[src/rtl/io_write.sv]
// I/O write-port stage: stage-1 readiness check, stage-2 cancel, stage-3 strobe and per-port data register.
// Latency: addr_1 -> write_enable/data_out is 3 cycles; EmptyFull_masked is combinational from addr_1.
// Backpressure: none absorbed here; a full port raises EmptyFull_masked so the pipeline stalls/annuls upstream.
module io_write #(
    parameter int WORD_WIDTH            = 36,
    parameter int ADDR_WIDTH            = 10,
    parameter int WRITE_PORT_COUNT      = 4,
    parameter int WRITE_PORT_BASE_ADDR  = 0,
    parameter int WRITE_PORT_ADDR_WIDTH = 2
) (
    input  logic                                  clock,
    input  logic                                  reset_n,
    input  logic [ADDR_WIDTH-1:0]                 addr_1,
    input  logic [ADDR_WIDTH-1:0]                 addr_3,
    input  logic [WRITE_PORT_COUNT-1:0]           EmptyFull,
    input  logic                                  IO_ready,
    input  logic [WORD_WIDTH-1:0]                 data_in,
    output logic                                  EmptyFull_masked,
    output logic [WRITE_PORT_COUNT-1:0]           write_enable,
    output logic [WRITE_PORT_COUNT*WORD_WIDTH-1:0] data_out
);

    localparam int PW = WRITE_PORT_ADDR_WIDTH;
    localparam int NP = 2 ** PW;
    localparam logic [ADDR_WIDTH:0]   BASE_X  = (ADDR_WIDTH+1)'(WRITE_PORT_BASE_ADDR);
    localparam logic [ADDR_WIDTH-1:0] COUNT_X = ADDR_WIDTH'(WRITE_PORT_COUNT);

    // Offsets carry one extra bit so a borrow marks "below the window base".
    logic [ADDR_WIDTH:0]         off_1, off_3;
    logic                        is_io_1, is_io_3;
    logic [PW-1:0]               port_1, port_3;
    logic [NP-1:0]               ef_ext;
    logic                        io_1_d, io_1_q;
    logic                        io_2_d, io_2_q;
    logic [WRITE_PORT_COUNT-1:0] we_d, we_q;
    logic [WORD_WIDTH-1:0]       data_q [WRITE_PORT_COUNT];

    // Window decode of both the raw (stage 1) and translated (stage 3) address.
    always_comb begin
        off_1   = {1'b0, addr_1} - BASE_X;
        off_3   = {1'b0, addr_3} - BASE_X;
        is_io_1 = !off_1[ADDR_WIDTH] && (off_1[ADDR_WIDTH-1:0] < COUNT_X);
        is_io_3 = !off_3[ADDR_WIDTH] && (off_3[ADDR_WIDTH-1:0] < COUNT_X);
        port_1  = off_1[PW-1:0];
        port_3  = off_3[PW-1:0];
        // Pad the status vector to the full select range so any port index is a legal lookup.
        ef_ext  = '0;
        ef_ext[WRITE_PORT_COUNT-1:0] = EmptyFull;
    end

    // Stage decisions: full-port flag, ready-to-write pipeline bits, stage-3 strobe select.
    always_comb begin
        EmptyFull_masked = reset_n & is_io_1 & ~ef_ext[port_1];
        io_1_d           = is_io_1 & ef_ext[port_1];
        io_2_d           = io_1_q & IO_ready;
        we_d             = '0;
        for (int p = 0; p < WRITE_PORT_COUNT; p++) begin
            we_d[p] = io_2_q & is_io_3 & (port_3 == PW'(p));
        end
    end

    // Pipeline state, one-cycle strobe and per-port held write data.
    always_ff @(posedge clock or negedge reset_n) begin
        if (!reset_n) begin
            io_1_q <= 1'b0;
            io_2_q <= 1'b0;
            we_q   <= '0;
            for (int p = 0; p < WRITE_PORT_COUNT; p++) begin
                data_q[p] <= '0;
            end
        end else begin
            io_1_q <= io_1_d;
            io_2_q <= io_2_d;
            we_q   <= we_d;
            for (int p = 0; p < WRITE_PORT_COUNT; p++) begin
                if (we_d[p]) begin
                    data_q[p] <= data_in;
                end
            end
        end
    end

    assign write_enable = we_q;

    for (genvar g = 0; g < WRITE_PORT_COUNT; g++) begin : g_dout
        assign data_out[g*WORD_WIDTH +: WORD_WIDTH] = data_q[g];
    end

endmodule
[config.mk]
export PLATFORM = ihp-sg13g2
export DESIGN_NAME = io_write
export DESIGN_NICKNAME = d
export VERILOG_FILES = /design/src/rtl/io_write.sv
export SDC_FILE = /design/constraint.sdc
export NUM_CORES = 1
export LEC_CHECK = 0
export ABC_CLOCK_PERIOD_IN_PS = 1100
export BUFFER_PORTS_ARGS = -buffer_cell sg13g2_buf_4
export CAP_MARGIN = 20
export CORE_MARGIN = 20
export CORE_UTILIZATION = 35
export CTS_CLUSTER_DIAMETER = 50
export DETAILED_ROUTE_END_ITERATION = 10
export MAX_ROUTING_LAYER = Metal4
export PLACE_DENSITY = 0.64
export SETUP_SLACK_MARGIN = 0.1
export SYNTH_ARGS = -nofsm -noshare
export SYNTH_HDL_FRONTEND = slang
export SYNTH_SLANG_ARGS = --single-unit
[constraint.sdc]
create_clock -name clock -period 1.1 [get_ports clock]
set_input_delay 0.22 -clock clock [delete_from_list [all_inputs] [get_ports clock]]
set_output_delay 0.22 -clock clock [all_outputs]
set_load 0.02 [all_outputs]
==> results of run 1 <==
[cells in the final DEF, fill, tap and decap left out, types with 3 or more instances in the layout]
cell / instances
sg13g2_buf_8: 52
sg13g2_nor4_2: 4
sg13g2_mux2_1: 138
sg13g2_buf_2: 12
sg13g2_buf_1: 35
sg13g2_buf_4: 215
sg13g2_nor2_1: 3
sg13g2_mux2_2: 6
sg13g2_inv_1: 11
sg13g2_buf_16: 28
sg13g2_dfrbpq_1: 149
[cell type report]
class	instances	area (um2)	share of cell area
clock buffers	49	1504	0.09205
multi-input cells	165	2918	0.1785
clock inverters	10	54.43	0.003331
repair buffers	295	4509	0.2759
inverters	1	5.443	0.0003331
flip-flops and latches	150	7350	0.4498
[how the worst max path moves through the flow]
stage                    endpoint  slack (ps)
finish               data_out[24]          90
global route         data_out[19]          30
floorplan           data_out[100]         -30
detailed placement   data_out[17]        -230
CTS                  data_out[24]          70
global placement     data_out[19]        -190
[state kept, by name, indices dropped and copies added, names as in the netlist]
name / flops
io_1_q: 1
io_2_q: 1
data_out: 144
write_enable: 4
[cell usage after synthesis]
cell,instances,share of area
sg13g2_and3_1,1,0.0012
sg13g2_nor3_1,3,0.0026
sg13g2_buf_16,3,0.013
sg13g2_buf_4,2,0.0027
sg13g2_nand2_1,1,0.00068
sg13g2_or3_2,1,0.0014
sg13g2_mux2_1,138,0.23
sg13g2_nor2_1,3,0.0020
sg13g2_dfrbpq_1,150,0.69
sg13g2_nand2_2,1,0.0010
sg13g2_mux4_1,1,0.0036
sg13g2_or4_1,1,0.0014
sg13g2_buf_8,11,0.024
sg13g2_nor4_2,2,0.0041
sg13g2_nand3_1,2,0.0017
sg13g2_and2_1,1,0.00085
sg13g2_nor4_1,4,0.0041
sg13g2_inv_1,1,0.00051
sg13g2_mux2_2,6,0.011
[logic make-up after synthesis]
logic type | synth area share
flops | 0.6891
mux | 0.2496
simple gates | 0.02093
buf+inv | 0.04033
[per-stage QoR]
stage | cell area, um2 | total power [uW] | setup WS, ps | hold WS, ps | TNS (ps)
floorplan | 10740 | 7460 | -27.68 | 244.0 | -2280
global placement | 14370 | 7730 | -185.8 | 249.4 | -18260
detailed placement | 14380 | 7737 | -232.0 | 248.8 | -22960
CTS | 16040 | 13950 | 72.29 | 29.38 | 0
global route | 16340 | 14220 | 29.18 | 23.52 | 0
finish | 16340 | 13860 | 90.18 | 55.71 | 0
[routing by layer]
layer   up-vias  share of wire
Metal2     1752           0.57
Metal1     1994              -
Metal5        -              0
Metal3       16           0.42
Metal4        0         0.0050
[worst max-delay path, delay by kind of cell (launching register included)]
kind                   cells  cell delay, ps
buffers and inverters      3             300
AND/OR/NAND/NOR            2             240
flip-flops                 1             190
multiplexers               1             160
[power groups by stage]
stage	Clock [uW]	Sequential, uW	Combinational, uW
after floorplan	0	7450	9.03
after global placement	0	7450	284
after detailed placement	0	7450	291
after CTS	6270	7380	299
after global routing	6520	7380	321
final	6180	7390	297
[repair_timing]
action,4_1_cts,5_1_grt
pin swaps,1,1
hold buffers,2,0
hold endpoints to repair,3,0
setup buffers,3,11
gates resized for setup,4,17
endpoints found under the setup margin,46,102
==> PnR_summary.wiki, run 1 <==
{| class="wikitable"
! Metric !! Value
|-
| Run status || finished, violations left
|-
| Violations in the final reports || fanout limit
|-
| Synth unique cells || 19
|-
| Number of synthesized register bits || 150
|-
| Count of buffers inserted at the top-level ports || 211
|-
| HPWL Detailed || approximately 19000 um
|-
| Biggest cell delay along the critical path || 190 ps
|-
| RSZ-0062 raised after global routing || yes
|-
| Final clock period utilization by the worst path || 0.9180
|-
| Combinational Power Share || 0.021
|-
| Largest net degree at the start of global routing || 17
|-
| Area of the die || 46030 um2
|-
| Post-Synthesis Net Count || 395
|-
| Peak fanout along the critical path || 8
|-
| Cell count after placement || 595
|-
| Ratio of routed vias to standard cells || 5.615
|-
| Total number of tap cells || 0
|-
| FF-to-FF Start || io_2_q
|-
| Final setup violation count || 0
|-
| Final instance count without filler cells || 670
|-
| Tightest Pin Transition || about 270 ps
|-
| Hold Crit Class || input pin to flop
|-
| Vias in the first global route || 4477
|-
| Clock share of power || 0.446
|-
| Post-synthesis area per instance || 32.12 um2
|-
| Total length of routed wires || between 20000 and 25000 um
|-
| RR Endpoint || data_out[24]
|-
| Number of warnings reported in the yosys synthesis log || 1
|-
| Number of clock buffers inserted by TritonCTS || a little under 50
|-
| Worst Hold Depth || 2
|-
| Share of final-layout standard cells stronger than drive strength 1 || 0.4806
|-
| Vias || ~3800
|-
| Average routed wire per standard cell || 36.38 um
|-
| # Max-Cap Violations || 0
|-
| Max stage delay cell, worst path || sg13g2_dfrbpq_2
|-
| Filler cell count in the final layout || 1464
|-
| Clk pin slew, worst setup/hold paths || 30 ps
|-
| Metal2 global-route usage || 0.1826
|-
| Data arrival time of the critical path || 1250 ps
|-
| Max-fanout violation count || 1
|-
| Worst Setup SP || io_2_q
|-
| Aggregate global-route resource usage || 0.09771
|-
| Worst VDD drop || between 15000 and 20000 uV
|-
| R2r worst-path depth || 6
|-
| Synthesized instance count || 332
|-
| Total number of clock tree sinks || 150
|-
| Slew Limit Headroom || 0.8932
|-
| Horizontal extent of the die || 214.5 um
|-
| Placeable core area || 29640 um2
|-
| Type of element launching the critical path || flop
|-
| Worst R2R Setup Slack || 90 ps
|-
| Remaining design rule violation count || 0
|-
| Cell breakdown of the critical path || nand2_2, nor4_2, buf_2, buf_8, buf_16, mux2_1
|-
| Critical Path RT || 1340 ps
|-
| Power density over cell area || around 850 nW/um2
|-
| Start point of the worst min-delay path || data_in[30]
|-
| Cell Area, Synth || 10660 um2
|-
| Nets || about 730
|-
| Max Buffers Root-to-Sink || 3
|-
| Switching part of the total power || 0.1437
|-
| Relative contribution of sequential cells to total power || 0.533
|-
| # H-tree levels || 5
|-
| Pre-antenna DRT Iters || 4
|-
| Min cycle time layout || 1010 ps
|-
| Post-synthesis sequential area ratio || 0.6891
|-
| Antenna-violating nets left || 0
|-
| Overflow left after global routing || 0
|-
| Fin util || 0.5513
|-
| Upper clock frequency limit || 990.3 MHz
|-
| Number of pins with negative max-slew slack in the final report || 0
|-
| Worst-skew pair later-pin latency || 370 ps
|-
| Most crowded layer after global routing || Metal2
|-
| Antenna violations before repair || 0
|-
| Count of final hold-check violations || 0
|-
| Length of routed Metal4 wiring || 123 um
|-
| Initial core utilization || 0.3598
|-
| Metal3 track demand over resource || 0.1077
|-
| Capture endpoint of the worst hold path || data_out[30]
|-
| P_leak || 1.016 uW
|-
| Design internal power || 11870 uW
|-
| Layout Skew || 3.092 ps
|-
| Wire length of the first global-routing pass || 35630 um
|-
| Count of routing violations after the opening detailed-route iteration || 100
|-
| Category of the most critical setup path || flop to flop
|-
| Diode insertion count for antenna repair || 0
|-
| Routed length on Metal3 || 10240 um
|-
| Wire length on Metal2 || 14020 um
|-
| Metal4 usage in global routing || 0
|-
| Root buffer selected by CTS || sg13g2_buf_8
|-
| Die Height || ~210 um
|-
| Num ports || 212
|-
| Area Overhead vs Synth || 53.24%
|-
| Clock tree from TritonCTS || built
|-
| Number of rows in the core area || 45
|-
| Capturing element type of the critical path || flop
|-
| Final estimated routing congestion in global placement || 0.7063
|-
| Switching power total || ~2000 uW
|}
No activity file was read; power rests on OpenSTA's default activity.
==> run 2: changes to the inputs <==
Settings changed: BUFFER_PORTS_ARGS -buffer_cell sg13g2_buf_4 to -buffer_cell sg13g2_buf_2.
==> run 2 against run 1 <==
  * Power is 0.19% lower
  * Clock skew hardly changed
  * Largest cell class unchanged
  * Highest routed layer unchanged
  * The flow still finishes with violations (fanout limit)
  * Sequential share of layout area is 3.9 points higher
  * Global-route usage is 0.12 points lower
  * Hold slack worse by 19 ps
==> PnR_summary.wiki, run 2 (synthesis results as in run 1) <==
{| class="wikitable"
! Metric !! Value
|-
| Top cell family by delay on the critical path || simple AND/OR/NAND/NOR gates
|-
| Violations in the final reports || fanout limit
|-
| Count of final hold-check violations || 0 (unchanged)
|-
| Clock tree from TritonCTS || built
|-
| Upper clock frequency limit || 985.1 MHz (-0.52%)
|-
| Area of the die || 46030 um2 (unchanged)
|-
| Most frequent cells in the layout || 219 x sg13g2_buf_2, 147 x sg13g2_dfrbpq_1, 138 x sg13g2_mux2_1
|-
| Critical Path RT || 1350 ps (about the same)
|-
| # Max-Cap Violations || 0 (unchanged)
|-
| HPWL Detailed || 19230 um (about the same)
|-
| Biggest cell delay along the critical path || 230 ps (+40 ps)
|-
| Final instance count without filler cells || 668 (-0.30%)
|-
| Worst Setup SP || io_2_q
|-
| Total length of routed wires || 24290 um (-0.34%)
|-
| Cell count after placement || 598 (+0.50%)
|-
| Power density over cell area || 918.7 nW/um2 (+8.3%)
|-
| Max Buffers Root-to-Sink || 3 (unchanged)
|-
| Num ports || 212 (unchanged)
|-
| Clk pin slew, worst setup/hold paths || 30 ps (about the same)
|-
| Diode insertion count for antenna repair || 0 (unchanged)
|-
| Category of the most critical setup path || flop to flop
|-
| Count of buffering cells on the critical path with inverters included || 2 (-1)
|-
| Count of buffers inserted at the top-level ports || 211 (unchanged)
|-
| Switching power total || 2023 uW (+1.6%)
|-
| Aggregate global-route resource usage || 0.09656 (-0.001151)
|-
| Ratio of routed vias to standard cells || 5.666 (+0.91%)
|-
| Antenna-violating nets left || 0 (unchanged)
|-
| Switching part of the total power || 0.1462 (+0.002595)
|-
| Final Power || 13840 uW (-0.19%)
|-
| RSZ-0062 raised after global routing || yes
|-
| Antenna violations before repair || 0 (unchanged)
|-
| Pre-antenna DRT Iters || 4 (unchanged)
|-
| Initial core utilization || 0.3598 (unchanged)
|-
| Worst VDD drop || 11530 uV (-24%)
|-
| Average routed wire per standard cell || 36.37 um (about the same)
|-
| Hold Crit Class || input pin to flop
|-
| Commonest non-fill, non-tap cell in the layout || sg13g2_buf_2
|-
| Min cycle time layout || 1015 ps (+5.282 ps)
|-
| Number of flip-flops in the largest register || 144 (unchanged)
|-
| Number of rows in the core area || 45 (unchanged)
|-
| Die Height || 214.5 um (unchanged)
|-
| Area Overhead vs Synth || 41.23%
|-
| Count of routing violations after the opening detailed-route iteration || 160 (+60%)
|-
| Remaining design rule violation count || 0 (unchanged)
|-
| Root buffer selected by CTS || sg13g2_buf_8
|-
| Vias in the first global route || 4363 (-2.5%)
|-
| Slew Limit Headroom || 0.9105 (+0.01733)
|-
| Design internal power || 11810 uW (-0.50%)
|-
| Wire length of the first global-routing pass || 35200 um (-1.2%)
|-
| Number of pins with negative max-slew slack in the final report || 0 (unchanged)
|-
| Largest net degree at the start of global routing || 17 (unchanged)
|-
| Worst slack at placement || -217.2 ps (+14.88 ps)
|-
| Data arrival time of the critical path || 1260 ps (about the same)
|-
| RR Endpoint || data_out[123]
|-
| Cell breakdown of the critical path || nand3_1, or3_2, buf_8, buf_16, mux2_1
|-
| Worst-skew pair later-pin latency || 360 ps (about the same)
|-
| Run status || finished, violations left
|-
| Relative contribution of sequential cells to total power || 0.534 (about the same)
|-
| Peak fanout along the critical path || 8 (unchanged)
|-
| Placeable core area || 29640 um2 (unchanged)
|-
| Final clock period utilization by the worst path || 0.9228 (+0.004802)
|-
| Logic depth of the worst setup path including buffers || 5 (-1)
|-
| R2r worst-path depth || 5 (-1)
|-
| P_leak || 1.048 uW (+3.1%)
|-
| Hold slack || 36.65 ps (-19.05 ps)
|-
| Final setup violation count || 0 (unchanged)
|-
| Number of clock buffers inserted by TritonCTS || 49 (unchanged)
|-
| Share of final-layout standard cells stronger than drive strength 1 || 0.4790 (-0.001555)
|-
| FF-to-FF Start || io_2_q
|-
| Critical Path End || data_out[123]
|-
| Least setup slack across all paths after layout || 84.90 ps (-5.282 ps)
|-
| Vias || 3785 (+0.61%)
|-
| Total number of clock tree sinks || 150 (unchanged)
|-
| Layout Skew || 3.433 ps (+0.3404 ps)
|-
| Clock share of power || 0.449 (+0.003)
|-
| Nets || 723 (-0.28%)
|-
| Total number of tap cells || 0 (unchanged)
|-
| Type of element launching the critical path || flop
|-
| Tightest Pin Transition || 224.4 ps (-43.44 ps)
|-
| Horizontal extent of the die || 214.5 um (unchanged)
|-
| Max-fanout violation count || 1 (unchanged)
|-
| Worst R2R Setup Slack || 80 ps (about the same)
|-
| Final estimated routing congestion in global placement || 0.7136 (+1.0%)
|-
| Overflow left after global routing || 0 (unchanged)
|-
| Capturing element type of the critical path || flop
|-
| Max stage delay cell, worst path || sg13g2_or3_2
|-
| Fin util || 0.5081 (-0.04322)
|-
| # H-tree levels || 5 (unchanged)
|-
| Combinational Power Share || 0.017 (-0.004)
|}
==> run 2: cell types whose count changed in the layout (fill, tap and decap cells not counted) <==
cell,before,now
sg13g2_buf_16,28,24
sg13g2_dfrbpq_2,1,3
sg13g2_buf_2,12,219
sg13g2_buf_8,52,53
sg13g2_buf_1,35,37
sg13g2_buf_4,215,7
sg13g2_dfrbpq_1,149,147
==> run 2: worst min-delay path by stage <==
stage / start / endpoint / slack (ps) / depth (start not counted)
2_1_floorplan: io_1_q / io_2_q / 240 / 1
3_3_place_gp: io_1_q / io_2_q / 250 / 1
3_5_place_dp: io_1_q / io_2_q / 250 / 1
4_1_cts: addr_3[0] / write_enable[2] / 7 / 2
5_1_grt: addr_3[0] / write_enable[0] / 9 / 2
6_report: addr_3[0] / write_enable[0] / 40 / 2
==> run 2: cell type report <==
type	count	area (um2)
Inverter	1	5.443
Timing Repair Buffer	293	3224
Fill cell	1590	14580
Clock buffer	49	1504
Clock inverter	10	54.43
Multi-Input combinational cell	165	2918
Sequential cell	150	7354
==> run 2: power by group through the flow <==
| stage | logic (uW) | clock network, uW | registers (uW) |
|---|---|---|---|
| floorplan | 9.03 | 0 | 7450 |
| global placement | 221 | 0 | 7450 |
| detailed placement | 230 | 0 | 7450 |
| CTS | 235 | 6300 | 7380 |
| global route | 260 | 6570 | 7380 |
| finish | 236 | 6210 | 7390 |
==> run 2: stage by stage <==
step	cell area [um2]	TNS [ps]
after floorplan	10740	-2280
final	15060	0
after detailed placement	13140	-22080
after global routing	15060	0
after global placement	13140	-21180
after CTS	14800	0
==> run 2: worst reg2reg max path: cells and delay by family (launching register included) <==
family / cells / stage delay (ps)
AND/OR/NAND/NOR: 2 / 370
flip-flops: 1 / 190
buffers and inverters: 2 / 200
multiplexers: 1 / 130
==> run 2: routing by layer <==
metal   wire, um  GRT usage
Metal2     13970     0.1805
Metal4       149          0
Metal3     10170     0.1063
Metal5         0          -
==> run 2: timing repair <==
item | 4_1_cts | 5_1_grt
hold endpoints to repair | 1 | 1
setup buffers | 3 | 6
setup endpoints to repair | 48 | 131
gates resized for setup | 6 | 18
hold buffers | 1 | 1
pin swaps | 1 | 0
